<file path="config.mk">
export PLATFORM = ihp-sg13g2
export DESIGN_NAME = led_status_engine
export DESIGN_NICKNAME = d
export VERILOG_FILES = /design/src/rtl/led_status_pkg.sv /design/src/rtl/led_status_engine_rgb.sv /design/src/rtl/led_status_engine.sv
export SDC_FILE = /design/constraint.sdc
export NUM_CORES = 1
export LEC_CHECK = 0
export ABC_AREA = 1
export BUFFER_PORTS_ARGS = -buffer_cell sg13g2_buf_4
export CAP_MARGIN = 30
export CORE_ASPECT_RATIO = 1.25
export CORE_MARGIN = 25
export CORE_UTILIZATION = 45
export DETAILED_ROUTE_END_ITERATION = 10
export PLACE_DENSITY_LB_ADDON = 0.15
export REMOVE_ABC_BUFFERS = 1
export SYNTH_ARGS = -nofsm -noshare
export SYNTH_HDL_FRONTEND = slang
export SYNTH_SLANG_ARGS = --single-unit
export TNS_END_PERCENT = 20
</file>
<file path="constraint.sdc">
create_clock -name clk -period 15.3 [get_ports clk]
set_input_delay 3.06 -clock clk [delete_from_list [all_inputs] [get_ports clk]]
set_output_delay 3.06 -clock clk [all_outputs]
set_load 0.03 [all_outputs]
</file>
<file path="src/rtl/led_status_pkg.sv">
// Shared types for the LED/RGB status engine.
// RGB channel mode encodings.
package led_status_pkg;

  typedef enum logic [1:0] {
    RGB_OFF     = 2'd0,
    RGB_SOLID   = 2'd1,
    RGB_BLINK   = 2'd2,
    RGB_BREATHE = 2'd3
  } rgb_mode_t;

endpackage

</file>
<file path="src/rtl/led_status_engine_rgb.sv">
// One RGB status channel: breathe ramp, duty register and PWM output.
// The ramp free-runs in every mode so breathe never restarts.
module rgb_pwm_channel
  import led_status_pkg::*;
#(
  parameter int PWM_BITS = 8
) (
  input  logic                clk,
  input  logic                reset,
  input  rgb_mode_t           mode,
  input  logic [PWM_BITS-1:0] level,
  input  logic [2:0]          color,
  input  logic                blink_phase,
  input  logic                tick,
  input  logic [PWM_BITS-1:0] pwm_cnt,
  output logic [2:0]          led_rgb
);

  logic [PWM_BITS-1:0]   ramp;
  logic                  ramp_up;
  logic [PWM_BITS-1:0]   duty;
  logic [PWM_BITS-1:0]   duty_nxt;
  logic [2*PWM_BITS-1:0] prod;
  logic [PWM_BITS-1:0]   breathe;

  assign prod    = {{PWM_BITS{1'b0}}, level} * {{PWM_BITS{1'b0}}, ramp};
  assign breathe = PWM_BITS'(prod >> PWM_BITS);

  always_ff @(posedge clk or posedge reset) begin
    if (reset) begin
      ramp    <= '0;
      ramp_up <= 1'b1;
    end else if (tick) begin
      if (ramp_up) begin
        if (&ramp) begin
          ramp_up <= 1'b0;
          ramp    <= ramp - PWM_BITS'(1);
        end else begin
          ramp    <= ramp + PWM_BITS'(1);
        end
      end else begin
        if (ramp == '0) begin
          ramp_up <= 1'b1;
          ramp    <= ramp + PWM_BITS'(1);
        end else begin
          ramp    <= ramp - PWM_BITS'(1);
        end
      end
    end
  end

  always_comb begin
    duty_nxt = '0;
    unique case (1'b1)
      (mode == RGB_OFF):     duty_nxt = '0;
      (mode == RGB_SOLID):   duty_nxt = level;
      (mode == RGB_BLINK):   duty_nxt = blink_phase ? '0 : level;
      (mode == RGB_BREATHE): duty_nxt = breathe;
      default:               duty_nxt = '0;
    endcase
  end

  always_ff @(posedge clk or posedge reset) begin
    if (reset) begin
      duty    <= '0;
      led_rgb <= '0;
    end else begin
      duty    <= duty_nxt;
      led_rgb <= color & {3{pwm_cnt < duty}};
    end
  end

endmodule

</file>
<file path="src/rtl/led_status_engine.sv">
// Paged LED display with tear-free single-entry write staging,
// auto-scroll, shared blink phase and PWM-driven RGB channels.
module led_status_engine
  import led_status_pkg::*;
#(
  parameter int NUM_LEDS     = 16,
  parameter int NUM_PAGES    = 8,
  parameter int NUM_RGB      = 2,
  parameter int PWM_BITS     = 8,
  parameter int TICK_DIV     = 100000,
  parameter int BLINK_TICKS  = 250,
  parameter int SCROLL_TICKS = 1000,
  localparam int PW          = $clog2(NUM_PAGES)
) (
  input  logic                         clk,
  input  logic                         reset,
  input  logic                         wr_valid,
  output logic                         wr_ready,
  input  logic [PW-1:0]                wr_page,
  input  logic [NUM_LEDS-1:0]          wr_data,
  input  logic [NUM_LEDS-1:0]          wr_blink,
  input  logic [PW-1:0]                page_sel,
  input  logic                         auto_scroll,
  input  logic [2*NUM_RGB-1:0]         rgb_mode,
  input  logic [3*NUM_RGB-1:0]         rgb_color,
  input  logic [PWM_BITS*NUM_RGB-1:0]  rgb_level,
  output logic [NUM_LEDS-1:0]          led,
  output logic [3*NUM_RGB-1:0]         led_rgb,
  output logic [PW-1:0]                cur_page,
  output logic                         tick
);

  localparam int PRE_W = $clog2(TICK_DIV);
  localparam int BLK_W = $clog2(BLINK_TICKS + 1);
  localparam int SCR_W = $clog2(SCROLL_TICKS + 1);

  logic [PRE_W-1:0]    pre_cnt;
  logic [BLK_W-1:0]    blk_cnt;
  logic                blink_phase;
  logic [SCR_W-1:0]    scr_cnt;
  logic                auto_q;
  logic                stg_valid;
  logic [PW-1:0]       stg_page;
  logic [NUM_LEDS-1:0] stg_data;
  logic [NUM_LEDS-1:0] stg_blink;
  logic [NUM_LEDS-1:0] mem_data  [NUM_PAGES];
  logic [NUM_LEDS-1:0] mem_blink [NUM_PAGES];
  logic [PWM_BITS-1:0] pwm_cnt;
  logic                accept;
  logic                commit;

  assign tick     = pre_cnt == PRE_W'(TICK_DIV - 1);
  assign wr_ready = ~stg_valid;
  assign accept   = wr_valid & wr_ready;
  assign commit   = stg_valid & tick;

  always_ff @(posedge clk or posedge reset) begin
    if (reset) begin
      pre_cnt <= '0;
      pwm_cnt <= '0;
    end else begin
      pre_cnt <= tick ? '0 : pre_cnt + PRE_W'(1);
      pwm_cnt <= pwm_cnt + PWM_BITS'(1);
    end
  end

  always_ff @(posedge clk or posedge reset) begin
    if (reset) begin
      blk_cnt     <= '0;
      blink_phase <= 1'b0;
    end else if (tick) begin
      if (blk_cnt == BLK_W'(BLINK_TICKS - 1)) begin
        blk_cnt     <= '0;
        blink_phase <= ~blink_phase;
      end else begin
        blk_cnt     <= blk_cnt + BLK_W'(1);
      end
    end
  end

  // A staged entry only becomes valid after its accept cycle, so an
  // accept on a tick naturally waits for the following tick.
  always_ff @(posedge clk or posedge reset) begin
    if (reset) begin
      stg_valid <= 1'b0;
      stg_page  <= '0;
      stg_data  <= '0;
      stg_blink <= '0;
    end else if (accept) begin
      stg_valid <= 1'b1;
      stg_page  <= wr_page;
      stg_data  <= wr_data;
      stg_blink <= wr_blink;
    end else if (commit) begin
      stg_valid <= 1'b0;
    end
  end

  always_ff @(posedge clk or posedge reset) begin
    if (reset) begin
      for (int p = 0; p < NUM_PAGES; p++) begin
        mem_data[p]  <= '0;
        mem_blink[p] <= '0;
      end
    end else if (commit) begin
      mem_data[stg_page]  <= stg_data;
      mem_blink[stg_page] <= stg_blink;
    end
  end

  always_ff @(posedge clk or posedge reset) begin
    if (reset) begin
      cur_page <= '0;
      scr_cnt  <= '0;
      auto_q   <= 1'b0;
    end else begin
      auto_q <= auto_scroll;
      if (!auto_scroll) begin
        cur_page <= page_sel;
        scr_cnt  <= '0;
      end else if (!auto_q) begin
        scr_cnt  <= '0;
      end else if (tick) begin
        if (scr_cnt == SCR_W'(SCROLL_TICKS - 1)) begin
          scr_cnt  <= '0;
          cur_page <= cur_page + PW'(1);
        end else begin
          scr_cnt  <= scr_cnt + SCR_W'(1);
        end
      end
    end
  end

  always_ff @(posedge clk or posedge reset) begin
    if (reset) begin
      led <= '0;
    end else begin
      led <= mem_data[cur_page]
           & ~(mem_blink[cur_page] & {NUM_LEDS{blink_phase}});
    end
  end

  for (genvar i = 0; i < NUM_RGB; i++) begin : g_rgb
    rgb_pwm_channel #(
      .PWM_BITS(PWM_BITS)
    ) u_ch (
      .clk         (clk),
      .reset       (reset),
      .mode        (rgb_mode_t'(rgb_mode[2*i +: 2])),
      .level       (rgb_level[PWM_BITS*i +: PWM_BITS]),
      .color       (rgb_color[3*i +: 3]),
      .blink_phase (blink_phase),
      .tick        (tick),
      .pwm_cnt     (pwm_cnt),
      .led_rgb     (led_rgb[3*i +: 3])
    );
  end

endmodule

</file>
<file path="ihp-sg13g2_excerpts/config.mk">
# Some lines of ihp-sg13g2/config.mk
# The design's config.mk overrides what is set with ?=.
export DONT_USE_CELLS += \
sg13g2_lgcp_1 \
sg13g2_sighold \
sg13g2_slgcp_1 \
sg13g2_dfrbp_2
export IO_PLACER_V ?= Metal2
export IO_PLACER_H ?= Metal3
export CORE_MARGIN ?= 17.5
export PLACE_DENSITY ?= 0.65
export MIN_ROUTING_LAYER    ?= Metal2
export MAX_ROUTING_LAYER    ?= Metal5
</file>
<file path="ihp-sg13g2_excerpts/tech.lef">
# Some lines of ihp-sg13g2/lef/sg13g2_tech.lef
LAYER Metal1
  TYPE ROUTING ;
  DIRECTION HORIZONTAL ;
  PITCH 0.42 ;
  WIDTH 0.16 ;
END Metal1
LAYER Metal2
  TYPE ROUTING ;
  DIRECTION VERTICAL ;
  PITCH 0.48 ;
  WIDTH 0.20 ;
END Metal2
LAYER Metal3
  TYPE ROUTING ;
  DIRECTION HORIZONTAL ;
  PITCH 0.42 ;
  WIDTH 0.20 ;
END Metal3
LAYER Metal4
  TYPE ROUTING ;
  DIRECTION VERTICAL ;
  PITCH 0.48 ;
  WIDTH 0.20 ;
END Metal4
LAYER Metal5
  TYPE ROUTING ;
  DIRECTION HORIZONTAL ;
  PITCH 0.42 ;
  WIDTH 0.20 ;
END Metal5
# Some lines of ihp-sg13g2/lef/sg13g2_stdcell.lef
SITE CoreSite
  CLASS CORE ;
  SIZE 0.48 BY 3.78 ;
END CoreSite
</file>
<file path="ihp-sg13g2_excerpts/setRC.tcl">
# Some lines of ihp-sg13g2/setRC.tcl
# kohm/um and pF/um, for estimates until the routed wires are extracted.
set_layer_rc -layer Metal2 -resistance 2.53519E-03 -capacitance 1.69121E-04
set_layer_rc -layer Metal3 -resistance 1.54329E-03 -capacitance 1.82832E-04
set_layer_rc -layer Metal4 -resistance 6.31424E-04 -capacitance 1.66454E-04
set_layer_rc -layer Metal5 -resistance 6.84051E-04 -capacitance 8.57431E-05
set_wire_rc -signal -resistance 2.07259E-03 -capacitance 1.73072E-04
set_wire_rc -clock -resistance 2.48603E-03 -capacitance 1.44812E-04
</file>
<file path="ihp-sg13g2_excerpts/cells.lib">
/* Excerpt of the cell library that the flow read, with its values unchanged. It holds, for a
   selection of cell families, the type with the most instances after synthesis of the first run. It
   also covers part of the worst setup path after layout of the first run. Delay tables are given
   for some arcs of that path, cut to the rows and columns near its slews and loads. Everything else
   is left out. */
/* ihp-sg13g2/lib/sg13g2_stdcell_typ_1p20V_25C.lib */
library (sg13g2_stdcell_typ_1p20V_25C) {
  delay_model : table_lookup;
  capacitive_load_unit (1,pf);
  leakage_power_unit : "1pW";
  time_unit : "1ns";
  voltage_unit : "1V";
  input_threshold_pct_fall : 50;
  input_threshold_pct_rise : 50;
  nom_temperature : 25;
  nom_voltage : 1.2;
  output_threshold_pct_fall : 50;
  output_threshold_pct_rise : 50;
  slew_lower_threshold_pct_fall : 20;
  slew_lower_threshold_pct_rise : 20;
  slew_upper_threshold_pct_fall : 80;
  slew_upper_threshold_pct_rise : 80;
  operating_conditions (sg13g2_stdcell_typ_1p20V_25C) {
    process : 1;
    temperature : 25;
    voltage : 1.2;
  }
  lu_table_template (TIMING_DELAY_7x7ds1) {
    variable_1 : input_net_transition;
    variable_2 : total_output_net_capacitance;
  }
  cell (sg13g2_a21oi_1) {
    area : 9.072;
    cell_leakage_power : 114.477;
    pin (Y) {
      direction : "output";
      function : "!((A1*A2)+B1)";
      max_capacitance : 0.3;
    }
    pin (A1) {
      direction : "input";
      capacitance : 0.00301392;
    }
    pin (A2) {
      direction : "input";
      capacitance : 0.00304949;
    }
    pin (B1) {
      direction : "input";
      capacitance : 0.00287829;
    }
  }
  cell (sg13g2_and2_1) {
    area : 9.072;
    pin (X) {
      direction : "output";
      function : "(A*B)";
      max_capacitance : 0.3;
      timing () {
        related_pin : "A";
        timing_sense : positive_unate;
        timing_type : combinational;
        cell_fall (TIMING_DELAY_7x7ds1) {
          index_1 ("0.0186, 0.0966, 0.174");
          index_2 ("0.001, 0.0234, 0.039");
          values ( \
            "0.0563805, 0.112298, 0.147222", \
            "0.0899375, 0.147249, 0.182314", \
            "0.110853, 0.169767, 0.205039" \
          );
        }
      }
    }
    pin (A) {
      direction : "input";
      capacitance : 0.00254256;
    }
    pin (B) {
      direction : "input";
      capacitance : 0.00253612;
    }
  }
  cell (sg13g2_buf_1) {
    area : 7.2576;
    pin (X) {
      direction : "output";
      function : "A";
      max_capacitance : 0.3;
      timing () {
        related_pin : "A";
        timing_sense : positive_unate;
        timing_type : combinational;
        cell_rise (TIMING_DELAY_7x7ds1) {
          index_1 ("0.0186, 0.0966");
          index_2 ("0.039, 0.0648, 0.108");
          values ( \
            "0.158891, 0.230819, 0.350969", \
            "0.192875, 0.26469, 0.385024" \
          );
        }
      }
    }
    pin (A) {
      direction : "input";
      capacitance : 0.00226339;
    }
  }
  cell (sg13g2_dfrbpq_1) {
    area : 48.9888;
    cell_leakage_power : 510.516;
    pin (Q) {
      direction : "output";
      function : "IQ";
      max_capacitance : 0.3;
    }
    pin (CLK) {
      direction : "input";
      capacitance : 0.00276968;
    }
    pin (D) {
      direction : "input";
      capacitance : 0.00141962;
    }
    pin (RESET_B) {
      direction : "input";
      capacitance : 0.00508666;
    }
    ff (IQ,IQN) {
      clear : "RESET_B'";
      clocked_on : "CLK";
      next_state : "D";
    }
  }
  cell (sg13g2_inv_1) {
    area : 5.4432;
    cell_leakage_power : 63.0032;
    pin (Y) {
      direction : "output";
      function : "!(A)";
      max_capacitance : 0.3;
    }
    pin (A) {
      direction : "input";
      capacitance : 0.00286745;
    }
  }
  cell (sg13g2_nand2_1) {
    area : 7.2576;
    cell_leakage_power : 81.2456;
    pin (Y) {
      direction : "output";
      function : "!(A*B)";
      max_capacitance : 0.3;
      timing () {
        related_pin : "B";
        timing_sense : negative_unate;
        timing_type : combinational;
        cell_fall (TIMING_DELAY_7x7ds1) {
          index_1 ("0.0966, 0.174, 0.3294");
          index_2 ("0.001, 0.0234");
          values ( \
            "0.0596944, 0.16506", \
            "0.0739712, 0.196359", \
            "0.0923331, 0.247586" \
          );
        }
      }
    }
    pin (A) {
      direction : "input";
      capacitance : 0.00288593;
    }
    pin (B) {
      direction : "input";
      capacitance : 0.00297812;
    }
  }
  cell (sg13g2_nand2_2) {
    area : 10.8864;
    pin (Y) {
      direction : "output";
      function : "!(A*B)";
      max_capacitance : 0.6;
      timing () {
        related_pin : "A";
        timing_sense : negative_unate;
        timing_type : combinational;
        cell_fall (TIMING_DELAY_7x7ds1) {
          index_1 ("0.0186, 0.0966, 0.174");
          index_2 ("0.001, 0.0468");
          values ( \
            "0.027759, 0.128487", \
            "0.0486642, 0.169885", \
            "0.0604594, 0.205843" \
          );
        }
      }
    }
    pin (A) {
      direction : "input";
      capacitance : 0.00559162;
    }
    pin (B) {
      direction : "input";
      capacitance : 0.00571313;
    }
  }
  cell (sg13g2_nand3_1) {
    area : 9.072;
    pin (Y) {
      direction : "output";
      function : "!(A*B*C)";
      max_capacitance : 0.3;
      timing () {
        related_pin : "A";
        timing_sense : negative_unate;
        timing_type : combinational;
        cell_rise (TIMING_DELAY_7x7ds1) {
          index_1 ("0.0186, 0.0966, 0.174");
          index_2 ("0.001, 0.0234");
          values ( \
            "0.0256186, 0.0893872", \
            "0.0492942, 0.132368", \
            "0.0610425, 0.166523" \
          );
        }
        cell_fall (TIMING_DELAY_7x7ds1) {
          index_1 ("0.0186, 0.0966");
          index_2 ("0.001, 0.0234");
          values ( \
            "0.0439296, 0.180243", \
            "0.0694206, 0.217081" \
          );
        }
      }
    }
    pin (A) {
      direction : "input";
      capacitance : 0.00287977;
    }
    pin (B) {
      direction : "input";
      capacitance : 0.00300949;
    }
    pin (C) {
      direction : "input";
      capacitance : 0.00297917;
    }
  }
  cell (sg13g2_nor2_1) {
    area : 7.2576;
    cell_leakage_power : 82.9235;
    pin (Y) {
      direction : "output";
      function : "!(A+B)";
      max_capacitance : 0.3;
    }
    pin (A) {
      direction : "input";
      capacitance : 0.00304068;
    }
    pin (B) {
      direction : "input";
      capacitance : 0.00291906;
    }
  }
  cell (sg13g2_xnor2_1) {
    area : 14.5152;
    pin (Y) {
      direction : "output";
      function : "!(A^B)";
      max_capacitance : 0.3;
      timing () {
        related_pin : "A";
        timing_sense : non_unate;
        timing_type : combinational;
        cell_rise (TIMING_DELAY_7x7ds1) {
          index_1 ("0.0186, 0.0966, 0.174");
          index_2 ("0.001, 0.0234");
          values ( \
            "0.0543961, 0.186415", \
            "0.0819378, 0.218583", \
            "0.0990472, 0.246367" \
          );
        }
      }
    }
    pin (A) {
      direction : "input";
      capacitance : 0.00562179;
    }
    pin (B) {
      direction : "input";
      capacitance : 0.00508831;
    }
  }
}
</file>
# After elaboration in Yosys (flattened, before gate mapping)
# Index checks and enable logic that the tools add are counted.
word_totals:
  reg_bits: 396
  inputBits: 68
  output_inout_bits: 27
  wordCells: 122
classes:
  n_addsub: 9
  multipliers: 2
  magnitude_cmp: 5
  n_eq_ne: 13
  mux: 38
  bitwise_logic: 11
  n_reduce_logical: 8
ops:
  columns: ["operator", "count"]
  rows:
  - ["$bwmux W128", 2]
  - ["$bmux W16 S3", 2]
  - ["$mux W16", 5]
  - ["$mux W8", 9]
  - ["$demux W16 S3", 1]
  - ["$pmux W8 S3", 2]
  - ["$mux W10", 4]
  - ["$add A8 B1 Y8 const B", 4]
  - ["$and A16 B16 Y16", 2]
  - ["$mul A8 B8 Y16", 2]
  - ["$add A17 B1 Y17 const B", 1]
  - ["$eq A17 B17 Y1 const B", 1]
  - ["$mux W17", 1]
  - ["$logic_not A8 Y1", 2]
  - ["$lt A8 B8 Y1", 2]
  - ["$not A16 Y16", 1]
  - ["$reduce_and A8 Y1", 2]
  - ["$sub A8 B1 Y8 const B", 2]
  - ["$mux W3", 4]
  - ["$add A10 B1 Y10 const B", 1]
  - ["$eq A10 B10 Y1 const B", 1]
  - ["$eq A2 B2 Y1 const B", 4]
  - ["$eq A8 B8 Y1 const B", 1]
  - ["$ge A4 B4 Y1 const B", 2]
  - ["14 further kinds", 28]

# Logic depth before layout (Yosys ltp)
# Gate-level depths: netlist of the first run.
depth:
  depth_word: 7
  ltp_mapped: 34
  depth_no_buf: 32

# By module
# Synthesis of the first run repeated with hierarchy kept, for this count alone.
hier_totals:
  cells_unflattened: 2757
  hier_area_um2: 40198.0
modules_own_cells:
  columns: ["mod", "n_inst", "cells_per_inst", "area_each_um2"]
  rows:
  - ["led_status_engine", 1, 1619, 28328.8]
  - ["rgb_pwm_channel", 2, 569, 5934.6]

# Worst setup path after synthesis of the first run
# Ideal clock, no wire load.
synth_path:
  path_type: "input port to flip-flop"
  startpoint: "input port rgb_level[1]"
  endpoint: "register g_rgb[0].u_ch.duty[7]"
  t_arrival_ns: 5.052
  slack_ns: 10.132
  path_stages: 23
  path_cell_list: "buf_8 -> nand2_2 -> xnor2_1 -> xnor2_1 -> xnor2_1 -> xnor2_1 -> xnor2_1 -> nand2_2 -> and2_1 -> xnor2_1 -> xor2_1 -> xor2_1 -> nand2_2 -> nand3_1 -> nand3_1 -> buf_4 -> nand2_2 -> nand3_1 -> nand2_2 -> nand2_2 -> nand2_2 -> nand2_2 -> nand2_2"
synth_via:
  elab_chain_cells: 2
synth_rtl:
  columns: ["element", "line_no", "text"]
  rows:
  - ["start, declared", "led_status_engine.sv:26", "input logic [PWM_BITS*NUM_RGB-1:0] rgb_level,"]
  - ["$mul A8 B8 Y16", "led_status_engine_rgb.sv:26", "assign prod = {{PWM_BITS{1'b0}}, level} * {{PWM_BITS{1'b0}}, ramp};"]
  - ["$pmux W8 S3", "led_status_engine_rgb.sv:54", "unique case (1'b1)"]
  - ["named net g_rgb[0].u_ch.duty_nxt[7]", "led_status_engine_rgb.sv:22", "logic [PWM_BITS-1:0] duty_nxt;"]
  - ["end signal, assigned", "led_status_engine_rgb.sv:68", "duty <= duty_nxt;"]
  - ["end, declared", "led_status_engine_rgb.sv:21", "logic [PWM_BITS-1:0] duty;"]
# The timed path passes the listed nets, and every way through them passes these cells.
# A chain may end at the register's enable or synchronous reset.

# Worst setup path in the final report of the first run
layout_path:
  startpoint: "input port rgb_level[2]"
  endpoint: "register g_rgb[0].u_ch.duty[7]"
# The elaborated chain is that of the path after synthesis.

# The excerpt's cells in the synthesized netlist of the first run
synth_cell_usage:
  columns: ["cell", "count", "total_area_um2"]
  rows:
  - ["a21oi_1", 430, 3901.0]
  - ["nor2_1", 414, 3004.6]
  - ["dfrbpq_1", 396, 19399.6]
  - ["nand2_1", 309, 2242.6]
  - ["inv_1", 272, 1480.6]
  - ["buf_1", 122, 885.4]
  - ["nand3_1", 116, 1052.4]
  - ["xnor2_1", 103, 1495.1]
  - ["nand2_2", 52, 566.1]
  - ["and2_1", 15, 136.1]
  - ["other types (21)", 518, 5753.2]
  - ["all cells", 2747, 39916.5]

# Slew, load and delay along the final worst setup path of the first run
# With extracted wires. A load is pins plus wire; the timer also models wire resistance, so a delay can differ from the table's value at that load.
layout_path_start:
  path_type: "input port to flip-flop"
  port_arrival_ns: 3.0600
layout_arcs:
  columns: ["cell", "pins", "edges", "input_wire_delay_ns", "input_transition_ns", "fanout", "output_load_pF", "arc_delay_ns"]
  rows:
  - ["buf_4", "A to X", "rise to rise", 0.0001, 0.0002, 2, 0.0103, 0.0685]
  - ["buf_1", "A to X", "rise to rise", 0.0001, 0.0268, 8, 0.0405, 0.1662]
  - ["nand2_1", "B to Y", "rise to fall", 0.0004, 0.1702, 1, 0.0067, 0.1042]
  - ["xnor2_1", "A to Y", "fall to rise", 0.0001, 0.0788, 2, 0.0091, 0.1249]
  - ["xnor2_1", "B to Y", "rise to rise", 0.0000, 0.1055, 3, 0.0128, 0.1527]
  - ["xnor2_1", "B to Y", "rise to rise", 0.0001, 0.1386, 1, 0.0062, 0.1280]
  - ["xnor2_1", "B to Y", "rise to rise", 0.0001, 0.0962, 3, 0.0156, 0.1667]
  - ["xnor2_1", "B to Y", "rise to rise", 0.0001, 0.1580, 1, 0.0066, 0.1346]
  - ["nand2_2", "A to Y", "rise to fall", 0.0001, 0.1022, 3, 0.0137, 0.0836]
  - ["and2_1", "A to X", "fall to fall", 0.0000, 0.0635, 2, 0.0097, 0.0977]
  - ["xnor2_1", "A to Y", "fall to rise", 0.0001, 0.0402, 2, 0.0099, 0.1150]
  - ["xor2_1", "B to X", "rise to rise", 0.0001, 0.1178, 2, 0.0099, 0.1641]
  - ["xor2_1", "B to X", "rise to rise", 0.0001, 0.1125, 3, 0.0147, 0.1907]
  - ["nand2_2", "B to Y", "rise to fall", 0.0001, 0.1517, 3, 0.0116, 0.0959]
  - ["nand3_1", "A to Y", "fall to rise", 0.0001, 0.0584, 2, 0.0078, 0.0599]
  - ["nand3_1", "A to Y", "rise to fall", 0.0000, 0.0619, 4, 0.0208, 0.1839]
  - ["nand2_2", "A to Y", "fall to rise", 0.0004, 0.1914, 2, 0.0075, 0.0662]
  - ["nand3_1", "A to Y", "rise to fall", 0.0000, 0.0541, 3, 0.0128, 0.1297]
  - ["nand2_2", "A to Y", "fall to rise", 0.0000, 0.1318, 1, 0.0063, 0.0547]
  - ["nand2_2", "A to Y", "rise to fall", 0.0000, 0.0431, 2, 0.0105, 0.0565]
  - ["nand2_2", "A to Y", "fall to rise", 0.0001, 0.0525, 1, 0.0065, 0.0377]
  - ["nand2_2", "A to Y", "rise to fall", 0.0001, 0.0334, 1, 0.0059, 0.0429]
  - ["nand2_2", "A to Y", "fall to rise", 0.0000, 0.0339, 1, 0.0024, 0.0263]
layout_capture:
  t_arrival_ns: 5.5129
  required_time_ns: 15.4703
  slack_ns: 9.9574

==> impl.org, run 1 <==
** Timing
- In this run the tightest slew margin relative to its limit is 78.05%.
- RSZ-0062 raised after global routing :: false
- Setup violations remaining at the end of the flow were counted as 0.
- After layout, the worst path uses 34.92% of the clock period.
- The final hold violation count was 0.
- Final min period :: 5343 ps
- After layout, the worst setup slack is between 9000 and 10000 ps.
- At the pin with the least slew margin, the transition time is 550.3 ps.
- Pins Over Slew Limit :: 0
- Based on the critical path, the design can be clocked at up to 0.1872 GHz.
- Total negative slack :: 0 ps
- The clock arrives with ~11 ps of skew.
- Number of max-fanout violations in the final report :: 0

** CTS
- After clock tree synthesis, the flow added hold-fix buffers numbering 0.
- The H-tree generated during clock tree synthesis spans 3 levels.
- TritonCTS built the clock tree.
- Number of buffers created by CTS :: 59
- Cells resized by post-CTS repair :: 0
- Root buffer cell :: buf_16
- In this run the deepest clock path goes through 3 buffers.
- In this run the post-CTS setup repair buffer count came out at 0.
- Clock slew seen by the registers of the worst setup and hold paths :: 20 ps
- Total number of clock tree sinks :: roughly 400
- For the worst-skew pair, the clock arrives at the later sink with an insertion delay of between 200 and 300 ps.

** Global routing
- The number of antenna violations at the first check in global routing came to 0.
- Via count of the first global-routing pass :: roughly 19k
- For this run the aggregate overflow at the end of global routing stands at 0.
- Maximum number of pins on one net before global-route repair :: 9
- Global routing used 8.407% of the available tracks.
- Global-route wire length before repair :: 124800 um

** Logic synthesis
- After synthesis, the most frequently instantiated cells are a21oi_1 (430), nor2_1 (414), dfrbpq_1 (396), nand2_1 (309), inv_1 (272).
- Post-Syn Area per Cell :: 14.53 sq um
- Yosys warns :: 1
- Most used flip-flop cell after synthesis :: dfrbpq_1
- Cell type contributing the most total cell area after synthesis :: dfrbpq_1
- Yosys reg bits :: 396
- Number of different library cells in the post-synthesis netlist :: 31
- Of the synthesized area, sequential elements account for 48.60%.
- The mapped netlist covers 0.03992 sq mm.
- Synth top area share :: between 40% and 50%
- Counting every instance in the synthesized netlist gives 2747.
- In the post-synthesis netlist, the biggest area contributors are dfrbpq_1 (49%), a21oi_1 (9.8%), nor2_1 (7.5%).
- Most instantiated library cell after synthesis :: a21oi_1

** Layout
- Post-layout instance area :: 0.04464 sq mm
- Fin nets :: about 3.1k
- Ratio of cells with drive above 1 in the final layout :: 7.185%
- The repair_antennas step left the layout with diodes totalling 0.
- From synthesis to final layout, the design area changed by 11.83%.

** Setup path
- For this run, the slowest stage of the critical path takes 190 ps.
- Data on the critical path arrives at its endpoint at 5510 ps.
- Critical path type :: primary input to flip-flop
- Critical Path End Type :: flip-flop
- Cell Chain, Critical Path :: buf_4 -> buf_1 -> nand2_1 -> xnor2_1 -> xnor2_1 -> xnor2_1 -> xnor2_1 -> xnor2_1 -> nand2_2 -> and2_1 -> xnor2_1 -> xor2_1 -> xor2_1 -> nand2_2 -> nand3_1 -> nand3_1 -> nand2_2 -> nand3_1 -> nand2_2 -> nand2_2 -> nand2_2 -> nand2_2 -> nand2_2
- CP Buf/Inv Count :: 2
- STA puts the critical path data required time at roughly 15000 ps.
- Peak fanout along the critical path :: 8
- CP startpoint :: rgb_level[2]
- Crit path max-delay family :: XOR/XNOR gates
- Among the stages of the critical path, the cell type that occurs most often is nand2_2.
- The worst setup path is launched from a primary input.
- Startpoint of the most critical register-to-register path :: pre_cnt[0]$_DFF_PP0_
- The largest individual stage delay along the critical path comes from the cell xor2_1.

** Floorplan
- Core box area :: 0.08745 sq mm
- From left edge to right edge, the die measures 316.4 um.
- Die Outline Area :: 0.1212 sq mm
- After floorplanning, the core was divided into 87 placement rows.
- Starting utilization of the core area :: between 40% and 50%
- Number of tap cells added at floorplan :: 0
- In this run the count of I/O pins placed on the die edge is 95.
- Die outline height :: roughly 380 um

** Route
- DRC :: 0
- Post-route ant nets :: 0
- After detailed routing, the average wire length per cell comes to 25.93 um.
- Starting DRT DRC Count :: about 800
- The routed design has around 78000 um of wire.
- In the routed layout, each cell is associated on average with a via count of 6.215.
- Detailed-routing iteration count for the pre-antenna-repair pass :: 4
- Total vias in the final route :: 18.77k

** Power and ir drop
- For this design the static power due to leakage is between 2000 and 3000 nW.
- Max IR drop VDD :: 1.285 mV
- In this run the power density over the cells is between 50 and 60 mW/mm^2.

** Place
- At the end of routability-driven placement, the weighted congestion stood at 0.5074.
- Before CTS, the worst setup slack after placement is 9664 ps.
- In this run the tool buffered the top-level ports with 94 buffer cells.
- Post-detailed-placement cell area :: 0.04166 sq mm
- Detailed-placement wirelength estimate :: about 60000 um

** Min path
- Min-Delay Startpoint :: pre_cnt[1]$_DFF_PP0_
- Type of the worst min-delay path :: flip-flop to flip-flop

** Job
- Max-cap viol count :: 0

** Status
- Status :: completed
-- metal layers --
metal | routed length, um | global-route usage, %
Metal2 | 42730 | 20.91
Metal3 | 33690 | 13.33
Metal4 | 1853 | 0.07268
Metal5 | 22 | 0
-- where the power goes --
| group | total [W] | switching (W) | internal, W |
|---|---|---|---|
| sequential | 0.00140 | 0.00000477 | 0.00140 |
| combinational | 0.000115 | 0.0000768 | 0.0000382 |
| clock | 0.000934 | 0.000310 | 0.000622 |
-- sequential cells by signal (all words and copies together) (netlist names), 6 cells and up --
signal	cells
g_rgb.u_ch.ramp	16
stg_blink	16
pwm_cnt	8
mem_data	128
g_rgb.u_ch.led_rgb	6
stg_data	16
g_rgb.u_ch.duty	16
scr_cnt	10
mem_blink	128
blk_cnt	8
pre_cnt	17
led	16
-- stage by stage --
step	instances	hold slack (ps)	utilization, %	total power, W
2_1_floorplan	2588	247.8	-	0.001499
4_1_cts	3020	267.3	51.05	0.002464
3_5_place_dp	2953	260.8	47.64	0.001533
3_3_place_gp	2953	258.2	47.64	0.001532
5_1_grt	3020	290.0	51.05	0.002508
6_report	3020	266.5	51.05	0.002454
-- placed cells by master, fill, tap and decap left out, types with 18 or more instances in the layout --
cell type / Yosys / final
a21oi_1: 430 / 430
nor2_1: 414 / 414
dfrbpq_1: 396 / 396
nand2_1: 309 / 309
inv_1: 272 / 273
buf_1: 122 / 271
o21ai_1: 116 / 116
nand3_1: 116 / 116
xnor2_1: 103 / 103
buf_4: 7 / 94
nand2b_1: 88 / 88
buf_16: 3 / 65
a22oi_1: 55 / 55
nor3_1: 54 / 54
xor2_1: 53 / 53
nand2_2: 52 / 52
a221oi_1: 34 / 34
nor2b_1: 25 / 25
or2_1: 18 / 18
-- final timing paths --
path	to	slack, ps	cells past startpoint
setup reg to reg	mem_data[115]$_DFFE_PP0P_	12310	14
hold reg to reg	pre_cnt[1]$_DFF_PP0_	270	1
max in group asynchronous	mem_blink[104]$_DFFE_PP0P_	10250	11
min in group asynchronous	g_rgb[0].u_ch.duty[5]$_DFF_PP0_	3230	3
setup / recovery	g_rgb[0].u_ch.duty[7]$_DFF_PP0_	9960	23
hold / removal	pre_cnt[1]$_DFF_PP0_	270	1
-- final cells by class --
cell class              instances  area [sq um]
inverters                     275          1510
multi-input cells            1917         17420
repair buffers                365          3331
fillers                      5089         42810
clock buffers                  66          2972
clock inverters                 1         5.443
flip-flops and latches        396         19400
-- worst register-to-register path, delay by kind of cell, from the launching register on --
family          cells  stage delay [ps]
compound gates      1               70
flops               1              200
simple gates        8             1630
buf+inv             5              970
-- cells by family (layout without fill, tap and decap cells) --
kind of cell	after synthesis	count (layout)	share of synthesized area, %
AOI/OAI and AO/OA	642	642	15.37
xor gates and xnor gates	156	156	5.673
buffers and inverters	434	707	7.755
DFF	396	396	48.60
muxes	1	1	0.04545
and+or+nand+nor	1118	1118	22.55
No activity file was read; power rests on OpenSTA's default activity.
==> run 2, diff against run 1 <==
==> constraint.sdc (replaced) <==
create_clock -name clk -period 5 [get_ports clk]
set_input_delay 1 -clock clk [delete_from_list [all_inputs] [get_ports clk]]
set_output_delay 1 -clock clk [all_outputs]
set_load 0.03 [all_outputs]
==> run 2 against run 1 <==
Compared with the run above:
- final area hardly changed
- total power grew to 3.1 times the previous value
- routed wire length decreased by 0.34%
- combinational power grew to 3.1 times the previous value
- cell count is 0.13% higher
- critical path depth unchanged
- highest routed layer unchanged
- hold slack hardly changed
- sequential share of layout area about the same
- critical endpoint unchanged
==> impl.org, run 2 (synthesis gave the netlist of run 1 again) <==
** Global routing
- Maximum number of pins on one net before global-route repair :: 9
- The first global-routing pass estimated 124000 um of wire.
- The total overflow left after global routing is 0.
- The number of antenna violations at the first check in global routing is 0.
- The via count of the first global-routing pass is 18.85k.
- Combined global-route utilization of all metal layers :: approximately 8.4%

** Floorplan
- The initial utilization of the core area, before any placement, comes to 45.65%.
- The floorplan step set the die height to roughly 380 um.
- Core box area :: 0.08745 sq mm
- The die covers about 0.12 sq mm.
- Number of cell rows :: slightly below 90
- Die width :: roughly 320 um
- During I/O placement, the number of pins put on the boundary was 95.
- The flow inserted 0 tap cells.

** Timing
- The final hold violation count was 0.
- Number of max-fanout violations in the final report :: 0
- Static timing analysis puts the maximum clock frequency at a little over 0.3 GHz.
- Between clock sinks in the finished design, the worst skew comes to 9.339 ps.
- For the pin with the worst max-slew slack, the measured transition is between 500 and 600 ps.
- RSZ-0062 raised after global routing :: false
- For the finished layout, the period the worst path requires is 3290 ps.
- Share of the clock period used by the worst path after layout :: 65.81%
- Relative slew slack :: 77.70%
- Setup violations remaining at the end of the flow were counted as 0.
- Pins Over Slew Limit :: 0

** CTS
- Level count of the clock H-tree :: 3
- Count of buffers added by post-CTS timing repair for setup :: 0
- The later pin in the worst-skew pair is clocked with a latency of 290 ps.
- Hold Buf Count CTS :: 0
- Total number of clock tree sinks :: 396
- Counting along the longest clock path gives a buffer depth of 3.
- TritonCTS built the clock tree.
- Root buffer cell :: buf_16
- Clock slew seen by the registers of the worst setup and hold paths :: 30 ps
- After clock tree synthesis, the repair step resized 0 gates.
- Number of buffers created by CTS :: 59

** Power and ir drop
- The share of total power dissipated in the clock network is 38.0%.
- Switching power share of the total :: 16.10%
- The internal power of the cells totals between 0.006 and 0.007 W.
- In this run, flip-flops and latches consume 57.3% of the power.
- The worst-case IR drop observed on VDD is 5.841 mV.
- Power per standard cell area :: 167.9 mW/mm^2
- Logic gate share of total power :: 4.7%
- Summed over all cells, the static leakage comes to 2904 nW.
- Net switching power :: 0.001208 W

** Layout
- The finished layout holds around 3.0k standard cells, fillers aside.
- The layout has approximately 5.1k filler cells.
- Layout area overhead :: 11.88%
- The final layout contains just over 3k nets.
- Registers with the highest flip-flop counts :: mem_blink: 128 flops, mem_data: 128 flops, pre_cnt: 17 flops
- Count of inserted antenna diode cells :: 0
- Final core utilization :: 51.07%
- The library cell used most frequently in the layout, excluding fill and tap cells, is a21oi_1.
- Cells with a size suffix above 1 make up 7.209% of the layout.
- Post-layout instance area :: 0.04466 sq mm
- Commonest cells after routing, fill and taps aside :: a21oi_1 (430), nor2_1 (414), dfrbpq_1 (396)

** Route
- Detailed-routing iteration count for the pre-antenna-repair pass :: 4
- Routed length on Metal2 :: 42200 um
- DRC :: 0
- After the first detailed-routing iteration, the DRC count stood at 840.
- Total vias in the final route :: 18.64k
- Wire length per cell after detailed routing :: around 26 um
- After detailed routing, the Metal3 layer carries roughly 34000 um of wire.
- Metal4 WL post-DR :: 1575 um
- Overall routed net length :: 78030 um
- After detailed routing, the number of vias per cell comes to 6.165.
- Once detail routing completed, the nets flagged for antenna violations numbered 0.

** Setup path
- The critical path is of the primary input to flip-flop type.
- CP startpoint kind :: primary input
- Arr. time, crit path :: ~3500 ps
- Of all nets on the critical path, the largest fanout is 8.
- Startpoint of the most critical register-to-register path :: pre_cnt[0]$_DFF_PP0_
- At the worst endpoint, the required time is 5170 ps.
- Critical Path End Type :: flip-flop
- CP startpoint :: rgb_level[2]

** Min path
- The worst hold path belongs to the class flip-flop to flip-flop.
- Min-Delay Startpoint :: pre_cnt[0]$_DFF_PP0_

** Place
- Cells after DPL :: 2958
- Post-detailed-placement cell area :: 0.04170 sq mm
- Number of buffers inserted by port buffering :: between 90 and 100
- At the end of routability-driven placement, the weighted congestion stood at 0.5047.
- After legalization and detailed placement, the total HPWL measured 60750 um.

** Status
- The run finished with clean final reports.

** Job
- The tool flagged a number of max-cap violations equal to 0.
## run 2: cell types whose count changed in the layout (fill, tap and decap cells not counted), sizes merged
cell,delta
buf,+4
## run 2: worst max-delay path: stages
cell     delay, ps
buf_4           70
buf_1          170
nand2_1        100
xnor2_1        130
xnor2_1        160
xnor2_1        130
xnor2_1        170
xnor2_1        140
nand2_2         80
and2_1         100
xnor2_1        110
xor2_1         160
xor2_1         200
nand2_2        100
nand3_1         60
nand3_1        160
nand2_2         70
nand3_1        130
nand2_2         60
nand2_2         60
nand2_2         40
nand2_2         40
nand2_2         30
## run 2: final timing paths
| kind | slack [ps] | cells past startpoint | to |
|---|---|---|---|
| worst max register to register | 2100 | 14 | mem_data[106]$_DFFE_PP0P_ |
| worst min register to register | 270 | 1 | pre_cnt[0]$_DFF_PP0_ |
| min in group asynchronous | 1050 | 2 | g_rgb[0].u_ch.ramp[7]$_DFFE_PP0P_ |
| worst max-delay path | 1710 | 23 | g_rgb[0].u_ch.duty[7]$_DFF_PP0_ |
| max in group asynchronous | 2650 | 7 | mem_blink[112]$_DFFE_PP0P_ |
| worst min-delay path | 270 | 1 | pre_cnt[0]$_DFF_PP0_ |
## run 2: cell type report
class	count	area, sq um	area share [%]
multi-input combinational	1917	17420	39.01
clock buffer	65	2948	6.602
clock inverter	1	10.89	0.02438
timing repair buffer	370	3369	7.544
sequential	396	19400	43.44
inverter	275	1510	3.380
## run 2: power groups by stage
| stage | logic [W] | registers, W | clock network (W) |
|---|---|---|---|
| 6_report | 0.000355 | 0.00430 | 0.00285 |
| 5_1_grt | 0.000394 | 0.00430 | 0.00298 |
| 3_3_place_gp | 0.000359 | 0.00433 | 0 |
| 2_1_floorplan | 0.000143 | 0.00444 | 0 |
| 4_1_cts | 0.000360 | 0.00430 | 0.00287 |
| 3_5_place_dp | 0.000359 | 0.00433 | 0 |
## run 2: metrics by stage
step                      setup slack [ps]  TNS (ps)  hold slack, ps  power (W)
after floorplan                      -2869  -1136280           247.8   0.004587
after global placement                1466         0           258.4   0.004688
after detailed placement              1443         0           260.3   0.004688
after CTS                             1759         0           270.4   0.007528
after global routing                  1430         0           280.5   0.007666
final                                 1710         0           266.9   0.007500
## run 2: per-layer routing
metal	track usage (%)	up-vias	part of all wire, %
Metal5	0	-	0.0077
Metal3	13.35	289	44
Metal4	0	2	2.0
Metal2	20.81	8526	54
Metal1	-	9827	-
